### config.mk
export PLATFORM = ihp-sg13g2
export DESIGN_NAME = vram_arbiter
export DESIGN_NICKNAME = d
export VERILOG_FILES = /design/src/rtl/vram_arbiter.sv
export SDC_FILE = /design/constraint.sdc
export NUM_CORES = 1
export LEC_CHECK = 0
export BUFFER_PORTS_ARGS = -buffer_cell sg13g2_buf_2
export CORE_MARGIN = 25
export CORE_UTILIZATION = 48
export DETAILED_ROUTE_END_ITERATION = 6
export HOLD_SLACK_MARGIN = 0.08
export PLACE_DENSITY = 0.8
export SLEW_MARGIN = 20
export SYNTH_ARGS = -nofsm -noshare
export SYNTH_HDL_FRONTEND = slang
export SYNTH_SLANG_ARGS = --single-unit
### constraint.sdc
create_clock -name clk -period 2.1 [get_ports clk]
set_input_delay 0.63 -clock clk [delete_from_list [all_inputs] [get_ports clk]]
set_output_delay 0.63 -clock clk [all_outputs]
set_load 0.02 [all_outputs]
### src/rtl/vram_arbiter.sv
// vram_arbiter
//   Shares the two byte-wide RAM banks (bank0 = even bytes, bank1 = odd bytes)
//   between the CPU data port and the video fetch engine. Video has priority;
//   a streak limiter forces a CPU grant after VID_STREAK consecutive video
//   grants while the CPU waits. CPU accesses are byte-lane steered so 8/16-bit
//   little-endian accesses work at any byte address, wrapping at 0xFFFF.
//
// Ports
//   clk, rst_n                 clock, async active-low reset
//   cpu_req/wr/wide/addr/wdata CPU request, held stable until cpu_ready
//   cpu_ready                  combinational grant
//   cpu_rvalid/cpu_rdata       read return at grant+1 (8-bit reads zero-extended)
//   vid_req/vid_addr           video word fetch request
//   vid_ack                    combinational grant
//   vid_rvalid/vid_rdata       fetch return at grant+1, {bank1, bank0}
//   bankN_addr/we/wdata        bank controls, driven in the grant cycle
//   bankN_rdata                synchronous bank read data (1-cycle latency)
//   cpu_stall_cycles           saturating count of cpu_req && !cpu_ready
//
// Build option
//   VRAM_ARBITER_STATS_EN      enables the cpu_stall_cycles counter; when
//                              undefined the output is tied to zero.
//
// state   | meaning
// --------+-----------------------------------------------------------
// IDLE    | no grant in the previous cycle, nothing returning
// GNT_VID | video granted in the previous cycle, its data returns now
// GNT_CPU | CPU granted in the previous cycle, read data returns now

module vram_arbiter #(
  parameter int VID_STREAK = 8
) (
  input  logic        clk,
  input  logic        rst_n,
  input  logic        cpu_req,
  input  logic        cpu_wr,
  input  logic        cpu_wide,
  input  logic [15:0] cpu_addr,
  input  logic [15:0] cpu_wdata,
  output logic        cpu_ready,
  output logic        cpu_rvalid,
  output logic [15:0] cpu_rdata,
  input  logic        vid_req,
  input  logic [14:0] vid_addr,
  output logic        vid_ack,
  output logic        vid_rvalid,
  output logic [15:0] vid_rdata,
  output logic [14:0] bank0_addr,
  output logic [14:0] bank1_addr,
  output logic        bank0_we,
  output logic        bank1_we,
  output logic [7:0]  bank0_wdata,
  output logic [7:0]  bank1_wdata,
  input  logic [7:0]  bank0_rdata,
  input  logic [7:0]  bank1_rdata,
  output logic [15:0] cpu_stall_cycles
);

  localparam int SW = (VID_STREAK < 1) ? 1 : $clog2(VID_STREAK + 1);

  typedef enum logic [1:0] {IDLE, GNT_VID, GNT_CPU} state_t;

  state_t        state;
  logic [SW-1:0] streak;
  logic          ret_rd, ret_a0, ret_wide;
  logic [14:0]   hold0, hold1;
  logic          streak_full, vid_gnt, cpu_gnt;

  assign streak_full = (streak == SW'(VID_STREAK));

  // Grants are suppressed while reset is asserted so no bank access or
  // handshake leaks out during reset.
  assign vid_gnt   = rst_n && vid_req && !(streak_full && cpu_req);
  assign cpu_gnt   = rst_n && cpu_req && !vid_gnt;
  assign vid_ack   = vid_gnt;
  assign cpu_ready = cpu_gnt;

  // Bank steering. For an odd CPU address the low byte lives in bank1 and the
  // high byte in bank0 of the next word (wrapping to word 0 at 0xFFFF).
  always_comb begin
    bank0_addr  = hold0;
    bank1_addr  = hold1;
    bank0_we    = 1'b0;
    bank1_we    = 1'b0;
    bank0_wdata = 8'h00;
    bank1_wdata = 8'h00;
    if (vid_gnt) begin
      bank0_addr = vid_addr;
      bank1_addr = vid_addr;
    end else if (cpu_gnt) begin
      bank1_addr = cpu_addr[15:1];
      bank0_addr = cpu_addr[0] ? cpu_addr[15:1] + 15'd1 : cpu_addr[15:1];
      bank0_we   = cpu_wr && (cpu_wide || !cpu_addr[0]);
      bank1_we   = cpu_wr && (cpu_wide ||  cpu_addr[0]);
      if (cpu_addr[0]) begin
        bank1_wdata = cpu_wdata[7:0];
        bank0_wdata = cpu_wdata[15:8];
      end else begin
        bank0_wdata = cpu_wdata[7:0];
        bank1_wdata = cpu_wdata[15:8];
      end
    end
  end

  always_ff @(posedge clk or negedge rst_n) begin
    if (!rst_n) begin
      state    <= IDLE;
      streak   <= '0;
      ret_rd   <= 1'b0;
      ret_a0   <= 1'b0;
      ret_wide <= 1'b0;
      hold0    <= '0;
      hold1    <= '0;
    end else begin
      hold0    <= bank0_addr;
      hold1    <= bank1_addr;
      ret_rd   <= cpu_gnt && !cpu_wr;
      ret_a0   <= cpu_addr[0];
      ret_wide <= cpu_wide;
      if (vid_gnt)      state <= GNT_VID;
      else if (cpu_gnt) state <= GNT_CPU;
      else              state <= IDLE;
      if (cpu_gnt || !cpu_req)
        streak <= '0;
      else if (vid_gnt && !streak_full)
        streak <= streak + SW'(1);
    end
  end

  assign vid_rvalid = (state == GNT_VID);
  assign cpu_rvalid = (state == GNT_CPU) && ret_rd;

  always_comb begin
    cpu_rdata = 16'h0000;
    vid_rdata = 16'h0000;
    if (vid_rvalid)
      vid_rdata = {bank1_rdata, bank0_rdata};
    if (cpu_rvalid) begin
      if (ret_wide)
        cpu_rdata = ret_a0 ? {bank0_rdata, bank1_rdata} : {bank1_rdata, bank0_rdata};
      else
        cpu_rdata = {8'h00, ret_a0 ? bank1_rdata : bank0_rdata};
    end
  end

`ifdef VRAM_ARBITER_STATS_EN
  logic [15:0] stall_q;

  always_ff @(posedge clk or negedge rst_n) begin
    if (!rst_n)
      stall_q <= 16'h0000;
    else if (cpu_req && !cpu_ready && stall_q != 16'hFFFF)
      stall_q <= stall_q + 16'd1;
  end

  assign cpu_stall_cycles = stall_q;
`else
  assign cpu_stall_cycles = 16'h0000;
`endif

endmodule

==> flow_results.xml, run 1 <==
<?xml version="1.0" encoding="UTF-8"?>
<metrics>
  <group name="cells_and_area">
    <metric name="area_growth_syn_to_layout" unit="%">43.5</metric>
    <metric name="area_of_the_multi_input_gates" unit="um^2">2900</metric>
    <metric name="net_count_reported_at_finish" unit="">701</metric>
    <metric name="layout.filler_cells" unit="">531</metric>
    <metric name="antenna_cells_inserted" unit="">0</metric>
    <metric name="sequential_cell_area" unit="um^2">1910</metric>
    <metric name="finish.utilization" unit="%">71.2</metric>
    <metric name="post_route_cells_drive_above_1_share" unit="%">31.7</metric>
  </group>
  <group name="power_and_ir_drop">
    <metric name="switchingPower" unit="W">0.000460</metric>
    <metric name="power_frac_clock" unit="%">16.8</metric>
    <metric name="finalPower" unit="W">0.00192</metric>
    <metric name="power_leakage" unit="nW">242</metric>
    <metric name="comb_power_share" unit="%">25.4</metric>
    <metric name="pwr_density_cell" unit="nW/um^2">255</metric>
    <metric name="seq_power_share" unit="%">57.8</metric>
    <metric name="p_int" unit="W">0.00146</metric>
    <metric name="peakVddDrop" unit="mV">4.05</metric>
    <metric name="proportion_of_total_power_due_to_net_switching" unit="%">23.9</metric>
  </group>
  <group name="drt">
    <metric name="detail_route.wirelength" unit="um">17500</metric>
    <metric name="drc" unit="">0</metric>
    <metric name="drtAntennaViolNets" unit="">0</metric>
    <metric name="routedWlPerCell" unit="um">27.7</metric>
    <metric name="drt-initial-drc-count" unit="">395</metric>
    <metric name="avgViaCountPerCell" unit="">5.79</metric>
    <metric name="num_vias" unit="">3651</metric>
    <metric name="drt-pass1-iter-count" unit="">4</metric>
  </group>
  <group name="die">
    <metric name="design.portCount" unit="">169</metric>
    <metric name="die_h" unit="um">155</metric>
    <metric name="dieArea" unit="um^2">23900</metric>
    <metric name="std_cell_rows" unit="">27</metric>
    <metric name="tap-cell-count" unit="">0</metric>
    <metric name="floorplan.initialDensity" unit="%">49.6</metric>
    <metric name="dieWidth" unit="um">155</metric>
    <metric name="core_area" unit="um^2">10600</metric>
  </group>
  <group name="critical_path">
    <metric name="cp_slowest_cell" unit="">sg13g2_nor4_2</metric>
    <metric name="crit_path_cell_trace" unit="">buf_16, nand4_1, buf_4, buf_8, buf_1, nor4_2, xnor2_1, o21ai_1, buf_2</metric>
    <metric name="cp_top_family" unit="">buffers and inverters</metric>
    <metric name="setup.worst_path.class" unit="">in -&gt; out</metric>
    <metric name="launching_element_type_of_the_critical_path" unit="">primary input</metric>
    <metric name="path_max_fanout" unit="">5</metric>
    <metric name="worst_ep_arrival_time" unit="ns">1.66</metric>
    <metric name="end_kind" unit="">primary output</metric>
    <metric name="largest_stage_delay_worst_path" unit="ns">0.16</metric>
    <metric name="critPathBufInv" unit="">5</metric>
    <metric name="worst_ep_required_time" unit="ns">1.47</metric>
  </group>
  <group name="global_route">
    <metric name="grt_remaining_overflow" unit="">0</metric>
    <metric name="largest_net_degree_at_the_start_of_global_routing" unit="">9</metric>
    <metric name="antenna_violations_before_repair" unit="">0</metric>
    <metric name="grt.total_usage" unit="%">9.57</metric>
    <metric name="via_count_of_the_first_global_routing_pass" unit="">3542</metric>
    <metric name="wire_length_of_the_first_global_routing_pass" unit="um">25600</metric>
  </group>
  <group name="sta">
    <metric name="fin_worst_hold_slack" unit="ns">0.327</metric>
    <metric name="timing.final.ws_setup" unit="ns">-0.188</metric>
    <metric name="timing.final.crit_share" unit="%">109</metric>
    <metric name="timing.final.crit_period" unit="ns">2.29</metric>
    <metric name="worstMarginPinSlew" unit="ns">0.261</metric>
    <metric name="grt_setup_unrepaired" unit="">yes</metric>
    <metric name="max_freq" unit="MHz">437</metric>
    <metric name="skew" unit="ns">0.00629</metric>
    <metric name="max-slew-margin-rel" unit="%">89.6</metric>
    <metric name="finalHoldViolCount" unit="">0</metric>
    <metric name="setup_viol" unit="">12</metric>
    <metric name="slew_violations" unit="">0</metric>
    <metric name="drv_fanout" unit="">0</metric>
  </group>
  <group name="logic_synthesis">
    <metric name="yosysWarningCount" unit="">1</metric>
    <metric name="synth_commonest_cells" unit="">sg13g2_nand3_1, sg13g2_a21oi_1, sg13g2_nand2_1</metric>
    <metric name="syn-instance-count" unit="">398</metric>
    <metric name="syn_area" unit="um^2">5250</metric>
    <metric name="synth_seq_cells" unit="">39</metric>
    <metric name="synth_top_cell_by_area" unit="">sg13g2_dfrbpq_1</metric>
    <metric name="netlist.area_leader.share" unit="%">36.4</metric>
    <metric name="yosys.cell_count.top_type" unit="">sg13g2_nand3_1</metric>
    <metric name="synthesis.area_per_instance" unit="um^2">13.2</metric>
    <metric name="synth.top_cells.by_area" unit="">sg13g2_dfrbpq_1, sg13g2_nand3_1, sg13g2_a21oi_1</metric>
    <metric name="synth_cell_type_count" unit="">30</metric>
    <metric name="synthFlopType" unit="">sg13g2_dfrbpq_1</metric>
    <metric name="ys_seq_area_share" unit="%">36.4</metric>
  </group>
  <group name="clock_tree">
    <metric name="tritoncts_num_sinks" unit="">39</metric>
    <metric name="tritoncts" unit="">built</metric>
    <metric name="number_of_buffers_inserted_during_clock_tree_synthesis" unit="">9</metric>
    <metric name="htreeDepth" unit="">3</metric>
    <metric name="cts-root-to-sink-buffers" unit="">2</metric>
    <metric name="root_buffer_selected_by_cts" unit="">sg13g2_buf_4</metric>
    <metric name="clkSlewWorstSetupHoldPaths" unit="ns">0.04</metric>
    <metric name="clock_latency" unit="ns">0.23</metric>
  </group>
  <group name="placed_design">
    <metric name="io_buffers" unit="">152</metric>
    <metric name="gp_routability_congestion" unit="">0.616</metric>
    <metric name="hpwlAfterDp" unit="um">13900</metric>
  </group>
  <group name="status">
    <metric name="status" unit="">complete, but fails checks</metric>
    <metric name="failed_checks" unit="">negative setup slack</metric>
  </group>
  <group name="worst_hold_path">
    <metric name="worstHoldPathType" unit="">reg -&gt; reg</metric>
  </group>
  <group name="job">
    <metric name="max-cap-violations" unit="">0</metric>
  </group>
</metrics>
-- flip-flops by register name, summed over array words and instances, names as in the netlist --
name and flops:
hold0 15, state 2, ret_rd 1, ret_wide 1, streak 4, hold1 15, ret_a0 1
-- cells in the final DEF (no fill, tap or decap), types with 14 or more instances in the layout --
cell type,n
sg13g2_buf_2,163
sg13g2_buf_1,73
sg13g2_nand3_1,58
sg13g2_a21oi_1,43
sg13g2_nand2_1,40
sg13g2_dfrbpq_1,39
sg13g2_and2_1,37
sg13g2_nor2_1,28
sg13g2_tielo,16
sg13g2_nand2b_1,15
sg13g2_buf_4,14
-- layout make-up --
type,count,share of cell area [%]
multi-input combinational,302,38.6
timing repair buffer,254,32.0
sequential,39,25.4
clock buffer,9,1.73
tie,16,1.54
inverter,10,0.723
clock inverter,1,0.0723
-- stage by stage --
step | setup slack, ns | TNS (ns) | cell area, um^2 | cells
after global placement | -0.114 | -0.818 | 6900 | 590
after detailed placement | -0.131 | -1.08 | 6900 | 590
final | -0.188 | -1.34 | 7530 | 631
after floorplan | 0.0772 | 0 | 5350 | 413
after global routing | -0.243 | -2.27 | 7530 | 631
after CTS | -0.0904 | -0.771 | 7340 | 623
-- path summary, 6_finish.rpt --
| check | startpoint | to | slack (ns) | cells after the start |
|---|---|---|---|---|
| min reg2reg | hold0[1]$_DFF_PN0_ | hold0[1]$_DFF_PN0_ | 0.33 | 2 |
| max reg2reg | streak[3]$_DFFE_PN0P_ | hold0[13]$_DFF_PN0_ | 0.17 | 18 |
| max | cpu_addr[0] | bank0_addr[9] | -0.19 | 9 |
| min | hold0[1]$_DFF_PN0_ | hold0[1]$_DFF_PN0_ | 0.33 | 2 |
| min in group asynchronous | rst_n | hold0[8]$_DFF_PN0_ | 0.71 | 2 |
| max in group asynchronous | rst_n | hold0[6]$_DFF_PN0_ | 0.84 | 4 |
-- power by group through the flow --
stage	Combinational [W]	Clock (W)	Sequential, W
global route	0.000530	0.000360	0.00112
finish	0.000488	0.000324	0.00111
CTS	0.000460	0.000329	0.00111
floorplan	0.000232	0	0.00112
detailed placement	0.000427	0	0.00112
global placement	0.000417	0	0.00112
-- metal layers --
| metal | wire, um | share of wire (%) | global-route usage (%) | vias up |
|---|---|---|---|---|
| Metal5 | 8 | 0.046 | 0 | - |
| Metal4 | 1140 | 6.5 | 0.574 | 4 |
| Metal3 | 7060 | 40 | 13.6 | 181 |
| Metal2 | 9250 | 53 | 25.6 | 1644 |
| Metal1 | - | - | - | 1822 |
-- kinds of logic (layout without fill, tap and decap cells) --
group,Yosys count,count (layout),synth area share [%]
AOI/OAI and AO/OA,71,71,13.6
muxes,2,2,0.692
buffers and inverters,56,274,9.48
xor gates and xnor gates,12,12,3.32
other,1,16,0.138
and+or+nand+nor,217,217,36.4
DFF,39,39,36.4
-- tightest hold or removal path: stages, from the launching register on --
cell	delay, ns
sg13g2_dfrbpq_1	0.17
sg13g2_nand2_1	0.03
sg13g2_nand3_1	0.08
-- repair_timing --
item,in CTS,in global routing
hold buffers,0,0
endpoints found under the setup margin,14,34
setup buffers,23,11
resized for setup,13,19
pin swaps,20,16
No activity file was read; power rests on OpenSTA's default activity.
==> run 2, diff against run 1 <==
- CORE_ASPECT_RATIO: default -> 1.5
- CORE_UTILIZATION: 48 -> 52
- PLACE_DENSITY: 0.8 -> 0.86
- clock period: 2.1 -> 2.7 ns (I/O delays scaled with it)
==> run 2 against run 1 <==
The run now ends clean. Hold slack got worse by 0.0024 ns. Clock power decreased by 21%. Sequential power decreased by 22%. Setup slack improved by 0.29 ns. Cell count decreased by 8.2%. Power decreased by 25%. Count of clock-buffer cells in the layout unchanged. Register-to-register slack improved by 1.3 ns. Flip-flop and latch count unchanged. Wire length decreased by 7.7%. Die area decreased by 4.4%. Sequential share of layout area increased by 2.7 points. Critical endpoint is now bank1_addr[8]. Largest cell class unchanged.
==> flow_results.xml, run 2 (same netlist as run 1, synthesis figures left out) <==
<?xml version="1.0" encoding="UTF-8"?>
<metrics>
  <group name="critical_path">
    <metric name="setup.worst_path.class" unit="">in -&gt; out</metric>
    <metric name="cp_top_family" unit="">buffers and inverters</metric>
    <metric name="worst_r2r_startpoint" unit="">streak[3]$_DFFE_PN0P_</metric>
    <metric name="setup.worst_path.start" unit="">cpu_req</metric>
    <metric name="end_kind" unit="">primary output</metric>
    <metric name="launching_element_type_of_the_critical_path" unit="">primary input</metric>
    <metric name="critPathBufInv" unit="">5</metric>
    <metric name="largest_stage_delay_worst_path" unit="ns">0.19</metric>
    <metric name="cp_slowest_cell" unit="">sg13g2_buf_1</metric>
    <metric name="worst_ep_required_time" unit="ns">1.89</metric>
    <metric name="path_max_fanout" unit="">8</metric>
    <metric name="worst_ep_arrival_time" unit="ns">1.79</metric>
    <metric name="regToRegSetupSlack" unit="ns">1.45</metric>
    <metric name="crit_path_cell_trace" unit="">buf_2, inv_1, nor2_1, buf_1, buf_1, nand3_1, nand3_1, buf_2</metric>
  </group>
  <group name="clock_tree">
    <metric name="clkSlewWorstSetupHoldPaths" unit="ns">0.04</metric>
    <metric name="number_of_buffers_inserted_during_clock_tree_synthesis" unit="">9</metric>
    <metric name="htreeDepth" unit="">3</metric>
    <metric name="tritoncts" unit="">built</metric>
    <metric name="clock_latency" unit="ns">0.23</metric>
    <metric name="cts-root-to-sink-buffers" unit="">2</metric>
    <metric name="root_buffer_selected_by_cts" unit="">sg13g2_buf_4</metric>
    <metric name="tritoncts_num_sinks" unit="">39</metric>
  </group>
  <group name="drt">
    <metric name="metal3_length" unit="um">6720</metric>
    <metric name="drc" unit="">0</metric>
    <metric name="detail_route.wirelength" unit="um">16100</metric>
    <metric name="wire_length_on_metal4" unit="um">886</metric>
    <metric name="avgViaCountPerCell" unit="">5.91</metric>
    <metric name="routedWlPerCell" unit="um">27.8</metric>
    <metric name="drt-initial-drc-count" unit="">319</metric>
    <metric name="num_vias" unit="">3424</metric>
    <metric name="drt-pass1-iter-count" unit="">4</metric>
    <metric name="drtAntennaViolNets" unit="">0</metric>
    <metric name="detail_route.wirelength.metal2" unit="um">8500</metric>
  </group>
  <group name="power_and_ir_drop">
    <metric name="switchingPower" unit="W">0.000341</metric>
    <metric name="power_leakage" unit="nW">221</metric>
    <metric name="comb_power_share" unit="%">22.4</metric>
    <metric name="proportion_of_total_power_due_to_net_switching" unit="%">23.7</metric>
    <metric name="pwr_density_cell" unit="nW/um^2">211</metric>
    <metric name="p_int" unit="W">0.00110</metric>
    <metric name="power_frac_clock" unit="%">17.7</metric>
    <metric name="peakVddDrop" unit="mV">3.29</metric>
    <metric name="seq_power_share" unit="%">60.0</metric>
  </group>
  <group name="worst_hold_path">
    <metric name="worstHoldPathType" unit="">reg -&gt; reg</metric>
    <metric name="hold_start" unit="">hold1[14]$_DFF_PN0_</metric>
  </group>
  <group name="sta">
    <metric name="max_freq" unit="MHz">384</metric>
    <metric name="timing.final.crit_period" unit="ns">2.60</metric>
    <metric name="finalSetupTns" unit="ns">0</metric>
    <metric name="skew" unit="ns">0.00703</metric>
    <metric name="slew_violations" unit="">0</metric>
    <metric name="setup_viol" unit="">0</metric>
    <metric name="max-slew-margin-rel" unit="%">87.2</metric>
    <metric name="finalHoldViolCount" unit="">0</metric>
    <metric name="timing.final.crit_share" unit="%">96.4</metric>
    <metric name="grt_setup_unrepaired" unit="">no</metric>
    <metric name="drv_fanout" unit="">0</metric>
    <metric name="worstMarginPinSlew" unit="ns">0.321</metric>
    <metric name="timing.final.ws_setup" unit="ns">0.0973</metric>
  </group>
  <group name="cells_and_area">
    <metric name="biggestRegsByFlops" unit="">hold0 x15, hold1 x15, streak x4</metric>
    <metric name="layout_commonest_cell" unit="">sg13g2_buf_2</metric>
    <metric name="top_library_cells_by_usage_in_the_layout_fill_and_taps_aside" unit="">sg13g2_buf_2, sg13g2_nand3_1, sg13g2_buf_1</metric>
    <metric name="post_route_cells_drive_above_1_share" unit="%">29.2</metric>
    <metric name="antenna_cells_inserted" unit="">0</metric>
    <metric name="area_growth_syn_to_layout" unit="%">29.9</metric>
    <metric name="net_count_reported_at_finish" unit="">649</metric>
  </group>
  <group name="placed_design">
    <metric name="io_buffers" unit="">152</metric>
    <metric name="dp_slack" unit="ns">0.0679</metric>
    <metric name="hpwlAfterDp" unit="um">13800</metric>
    <metric name="gp_routability_congestion" unit="">0.609</metric>
  </group>
  <group name="global_route">
    <metric name="wire_length_of_the_first_global_routing_pass" unit="um">23600</metric>
    <metric name="antenna_violations_before_repair" unit="">0</metric>
    <metric name="via_count_of_the_first_global_routing_pass" unit="">3225</metric>
    <metric name="largest_net_degree_at_the_start_of_global_routing" unit="">9</metric>
    <metric name="grt.total_usage" unit="%">9.30</metric>
    <metric name="grt_remaining_overflow" unit="">0</metric>
  </group>
  <group name="die">
    <metric name="dieArea" unit="um^2">22800</metric>
    <metric name="core_area" unit="um^2">9810</metric>
    <metric name="dieWidth" unit="um">132</metric>
    <metric name="std_cell_rows" unit="">32</metric>
    <metric name="floorplan.initialDensity" unit="%">53.5</metric>
    <metric name="design.portCount" unit="">169</metric>
    <metric name="die_h" unit="um">173</metric>
    <metric name="tap-cell-count" unit="">0</metric>
  </group>
  <group name="job">
    <metric name="max-cap-violations" unit="">0</metric>
  </group>
  <group name="status">
    <metric name="status" unit="">completed</metric>
  </group>
</metrics>
run 2: area by class of cell:
class	instances	area [um^2]
fill	530	3000
multi-input combinational	302	2830
sequential	39	1910
timing repair buffer	202	1760
clock buffer	9	131
tie	16	116
inverter	10	54.4
clock inverter	1	5.44
run 2: metrics by stage:
stage / power (W) / instances / utilization [%] / hold slack, ns / instance area (um^2)
floorplan: 0.00105 / 413 / - / 0.299 / 5350
global placement: 0.00118 / 567 / 67.8 / 0.307 / 6650
detailed placement: 0.00119 / 567 / 67.8 / 0.317 / 6650
CTS: 0.00145 / 577 / 69.2 / 0.333 / 6790
global route: 0.00150 / 579 / 69.4 / 0.345 / 6810
finish: 0.00144 / 579 / 69.4 / 0.325 / 6810
run 2: final timing paths:
check / endpoint / depth (start not counted)
worst max-delay path: bank1_addr[8] / 8
worst min-delay path: hold1[14]$_DFF_PN0_ / 2
worst max register to register: hold1[11]$_DFF_PN0_ / 6
worst min register to register: hold1[14]$_DFF_PN0_ / 2
max in group asynchronous: ret_rd$_DFF_PN0_ / 4
min in group asynchronous: hold0[13]$_DFF_PN0_ / 1
run 2: tightest hold or removal path: stages, from the launching register on:
cell	delay [ns]
sg13g2_dfrbpq_1	0.17
sg13g2_nand2_1	0.03
sg13g2_nand3_1	0.07
run 2: routing by layer:
layer	global-route usage, %	up-vias	share of wire (%)
Metal1	-	1720	-
Metal2	25.1	1560	53
Metal3	13.3	144	42
Metal4	0.138	0	5.5
Metal5	0	-	0
run 2: what timing repair did:
action | in CTS | in global routing
setup endpoints to repair | 0 | 2
gates resized for setup | 0 | 2
setup buffers | 0 | 2
hold buffers | 0 | 0
run 2: power by group through the flow:
| stage | logic [W] | registers [W] | clock network (W) |
|---|---|---|---|
| 3_3_place_gp | 0.000311 | 0.000871 | 0 |
| 3_5_place_dp | 0.000320 | 0.000872 | 0 |
| 5_1_grt | 0.000350 | 0.000867 | 0.000286 |
| 2_1_floorplan | 0.000180 | 0.000868 | 0 |
| 6_report | 0.000322 | 0.000863 | 0.000255 |
| 4_1_cts | 0.000321 | 0.000864 | 0.000262 |
==> run 3, diff against run 2 <==
==> constraint.sdc (replaced) <==
create_clock -name clk -period 2.7 [get_ports clk]
set_input_delay 0.405 -clock clk [delete_from_list [all_inputs] [get_ports clk]]
set_output_delay 0.405 -clock clk [all_outputs]
set_load 0.02 [all_outputs]
==> run 3 against run 2 <==
Clock power hardly changed. Power down 0.23%. Sequential power about the same. Final area fell by 1.2%. First-iteration DRC count fell by 20%. Sequential share of layout area is 0.33 points higher.
==> flow_results.xml, run 3 (same netlist as run 1, synthesis figures left out) <==
<?xml version="1.0" encoding="UTF-8"?>
<metrics>
  <group name="worst_hold_path">
    <metric name="hold_end" unit="">ret_wide$_DFF_PN0_</metric>
    <metric name="hold_start" unit="">cpu_wide</metric>
    <metric name="worstHoldPathType" unit="">in -&gt; reg</metric>
    <metric name="worst_hold_path.num_cells" unit="">1</metric>
  </group>
  <group name="critical_path">
    <metric name="setup.worst_path.class" unit="">in -&gt; out</metric>
    <metric name="launching_element_type_of_the_critical_path" unit="">primary input</metric>
    <metric name="regToRegSetupSlack" unit="ns">1.32</metric>
    <metric name="ff2ff_path_depth" unit="">6</metric>
    <metric name="worst_r2r_startpoint" unit="">streak[3]$_DFFE_PN0P_</metric>
    <metric name="worst_ep_required_time" unit="ns">2.30</metric>
    <metric name="path_max_fanout" unit="">8</metric>
    <metric name="end_kind" unit="">primary output</metric>
    <metric name="worst_ep_arrival_time" unit="ns">1.62</metric>
    <metric name="critical_path.reg2reg.endpoint" unit="">hold0[6]$_DFF_PN0_</metric>
  </group>
  <group name="sta">
    <metric name="fin_worst_hold_slack" unit="ns">0.276</metric>
    <metric name="drv_fanout" unit="">0</metric>
    <metric name="max-slew-margin-rel" unit="%">83.7</metric>
    <metric name="finalHoldViolCount" unit="">0</metric>
    <metric name="finalSetupTns" unit="ns">0</metric>
    <metric name="max_freq" unit="MHz">493</metric>
    <metric name="slew_violations" unit="">0</metric>
    <metric name="grt_setup_unrepaired" unit="">no</metric>
    <metric name="timing.final.crit_period" unit="ns">2.03</metric>
    <metric name="worstMarginPinSlew" unit="ns">0.408</metric>
    <metric name="timing.final.crit_share" unit="%">75.1</metric>
    <metric name="skew" unit="ns">0.00357</metric>
    <metric name="setup_viol" unit="">0</metric>
  </group>
  <group name="placed_design">
    <metric name="hpwlAfterDp" unit="um">13700</metric>
    <metric name="io_buffers" unit="">152</metric>
    <metric name="gp_routability_congestion" unit="">0.609</metric>
  </group>
  <group name="global_route">
    <metric name="antenna_violations_before_repair" unit="">0</metric>
    <metric name="wire_length_of_the_first_global_routing_pass" unit="um">23600</metric>
    <metric name="via_count_of_the_first_global_routing_pass" unit="">3236</metric>
    <metric name="largest_net_degree_at_the_start_of_global_routing" unit="">9</metric>
    <metric name="grt.total_usage" unit="%">9.29</metric>
    <metric name="grt_remaining_overflow" unit="">0</metric>
  </group>
  <group name="power_and_ir_drop">
    <metric name="switchingPower" unit="W">0.000340</metric>
    <metric name="seq_power_share" unit="%">60.1</metric>
    <metric name="p_int" unit="W">0.00110</metric>
    <metric name="proportion_of_total_power_due_to_net_switching" unit="%">23.7</metric>
    <metric name="comb_power_share" unit="%">22.2</metric>
    <metric name="peakVddDrop" unit="mV">5.32</metric>
    <metric name="pwr_density_cell" unit="nW/um^2">213</metric>
    <metric name="power_frac_clock" unit="%">17.6</metric>
    <metric name="power_leakage" unit="nW">233</metric>
  </group>
  <group name="drt">
    <metric name="routedWlPerCell" unit="um">28.0</metric>
    <metric name="detail_route.wirelength" unit="um">16000</metric>
    <metric name="drc" unit="">0</metric>
    <metric name="num_vias" unit="">3412</metric>
    <metric name="drt-initial-drc-count" unit="">254</metric>
    <metric name="avgViaCountPerCell" unit="">5.98</metric>
    <metric name="drtAntennaViolNets" unit="">0</metric>
    <metric name="drt-pass1-iter-count" unit="">4</metric>
  </group>
  <group name="clock_tree">
    <metric name="tritoncts_num_sinks" unit="">39</metric>
    <metric name="clock_latency" unit="ns">0.23</metric>
    <metric name="tritoncts" unit="">built</metric>
    <metric name="clkSlewWorstSetupHoldPaths" unit="ns">0.04</metric>
    <metric name="number_of_buffers_inserted_during_clock_tree_synthesis" unit="">9</metric>
    <metric name="cts-root-to-sink-buffers" unit="">2</metric>
    <metric name="cts_repair_resize_count" unit="">0</metric>
    <metric name="htreeDepth" unit="">3</metric>
    <metric name="root_buffer_selected_by_cts" unit="">sg13g2_buf_4</metric>
    <metric name="cts_setup_buffers" unit="">0</metric>
    <metric name="ctsHoldBuffers" unit="">0</metric>
  </group>
  <group name="die">
    <metric name="dieWidth" unit="um">132</metric>
    <metric name="tap-cell-count" unit="">0</metric>
    <metric name="floorplan.initialDensity" unit="%">53.5</metric>
    <metric name="core_area" unit="um^2">9810</metric>
    <metric name="dieArea" unit="um^2">22800</metric>
    <metric name="std_cell_rows" unit="">32</metric>
    <metric name="die_h" unit="um">173</metric>
    <metric name="design.portCount" unit="">169</metric>
  </group>
  <group name="cells_and_area">
    <metric name="area_of_the_multi_input_gates" unit="um^2">2830</metric>
    <metric name="biggestRegsByFlops" unit="">hold0 x15, hold1 x15, streak x4</metric>
    <metric name="post_route_cells_drive_above_1_share" unit="%">28.5</metric>
    <metric name="area_growth_syn_to_layout" unit="%">28.3</metric>
    <metric name="top_library_cells_by_usage_in_the_layout_fill_and_taps_aside" unit="">sg13g2_buf_2, sg13g2_nand3_1, sg13g2_a21oi_1</metric>
    <metric name="antenna_cells_inserted" unit="">0</metric>
    <metric name="layout.filler_cells" unit="">505</metric>
    <metric name="net_count_reported_at_finish" unit="">641</metric>
    <metric name="layout_commonest_cell" unit="">sg13g2_buf_2</metric>
    <metric name="sequential_cell_area" unit="um^2">1910</metric>
  </group>
  <group name="job">
    <metric name="max-cap-violations" unit="">0</metric>
  </group>
  <group name="status">
    <metric name="status" unit="">completed</metric>
  </group>
</metrics>
==> run 3: changes by cell type in the layout (fill, tap and decap cells not counted) <==
| cell | change |
|---|---|
| sg13g2_buf_4 | -2 |
| sg13g2_buf_1 | -2 |
| sg13g2_buf_2 | -4 |
==> run 3: per-layer routing <==
| layer | share of wire (%) | global-route usage [%] | routed length, um |
|---|---|---|---|
| Metal3 | 41 | 12.7 | 6530 |
| Metal4 | 5.7 | 0.0790 | 909 |
| Metal5 | 0.044 | 0 | 7 |
| Metal2 | 53 | 25.8 | 8540 |
==> run 3: worst max path at each step <==
stage | startpoint | end | slack, ns
finish | cpu_addr[0] | bank0_addr[5] | 0.67
global route | streak[3]$_DFFE_PN0P_ | bank1_addr[4] | 0.53
global placement | cpu_addr[3] | bank0_addr[6] | 0.69
CTS | cpu_addr[0] | bank0_addr[6] | 0.67
floorplan | cpu_addr[3] | bank0_addr[12] | 1.13
detailed placement | cpu_addr[0] | bank0_addr[6] | 0.68
==> run 3: area by class of cell <==
class	count	area share [%]
multi-input cells	302	42.0
clock buffers	9	1.94
repair buffers	194	25.0
flip-flops and latches	39	28.4
tie cells	16	1.73
inverters	10	0.809
clock inverters	1	0.0809
==> run 3: critical path: stages <==
cell	delay (ns)
sg13g2_buf_2	0.09
sg13g2_nand4_1	0.35
sg13g2_buf_1	0.23
sg13g2_or3_1	0.18
sg13g2_a221oi_1	0.15
sg13g2_nand3b_1	0.11
sg13g2_buf_2	0.11
==> run 3: power groups by stage <==
| stage | registers (W) | clock network, W | logic, W |
|---|---|---|---|
| 2_1_floorplan | 0.000868 | 0 | 0.000180 |
| 3_3_place_gp | 0.000871 | 0 | 0.000309 |
| 3_5_place_dp | 0.000872 | 0 | 0.000318 |
| 4_1_cts | 0.000864 | 0.000259 | 0.000319 |
| 5_1_grt | 0.000868 | 0.000283 | 0.000349 |
| 6_report | 0.000864 | 0.000253 | 0.000320 |
==> run 3: through the flow <==
step | worst slack, ns | total power (W) | area (um^2) | cells | util, %
after floorplan | 1.13 | 0.00105 | 5350 | 413 | -
after global routing | 0.527 | 0.00150 | 6730 | 571 | 68.6
after detailed placement | 0.682 | 0.00119 | 6600 | 561 | 67.2
after CTS | 0.674 | 0.00144 | 6730 | 571 | 68.6
after global placement | 0.692 | 0.00118 | 6600 | 561 | 67.2
final | 0.674 | 0.00144 | 6730 | 571 | 68.6
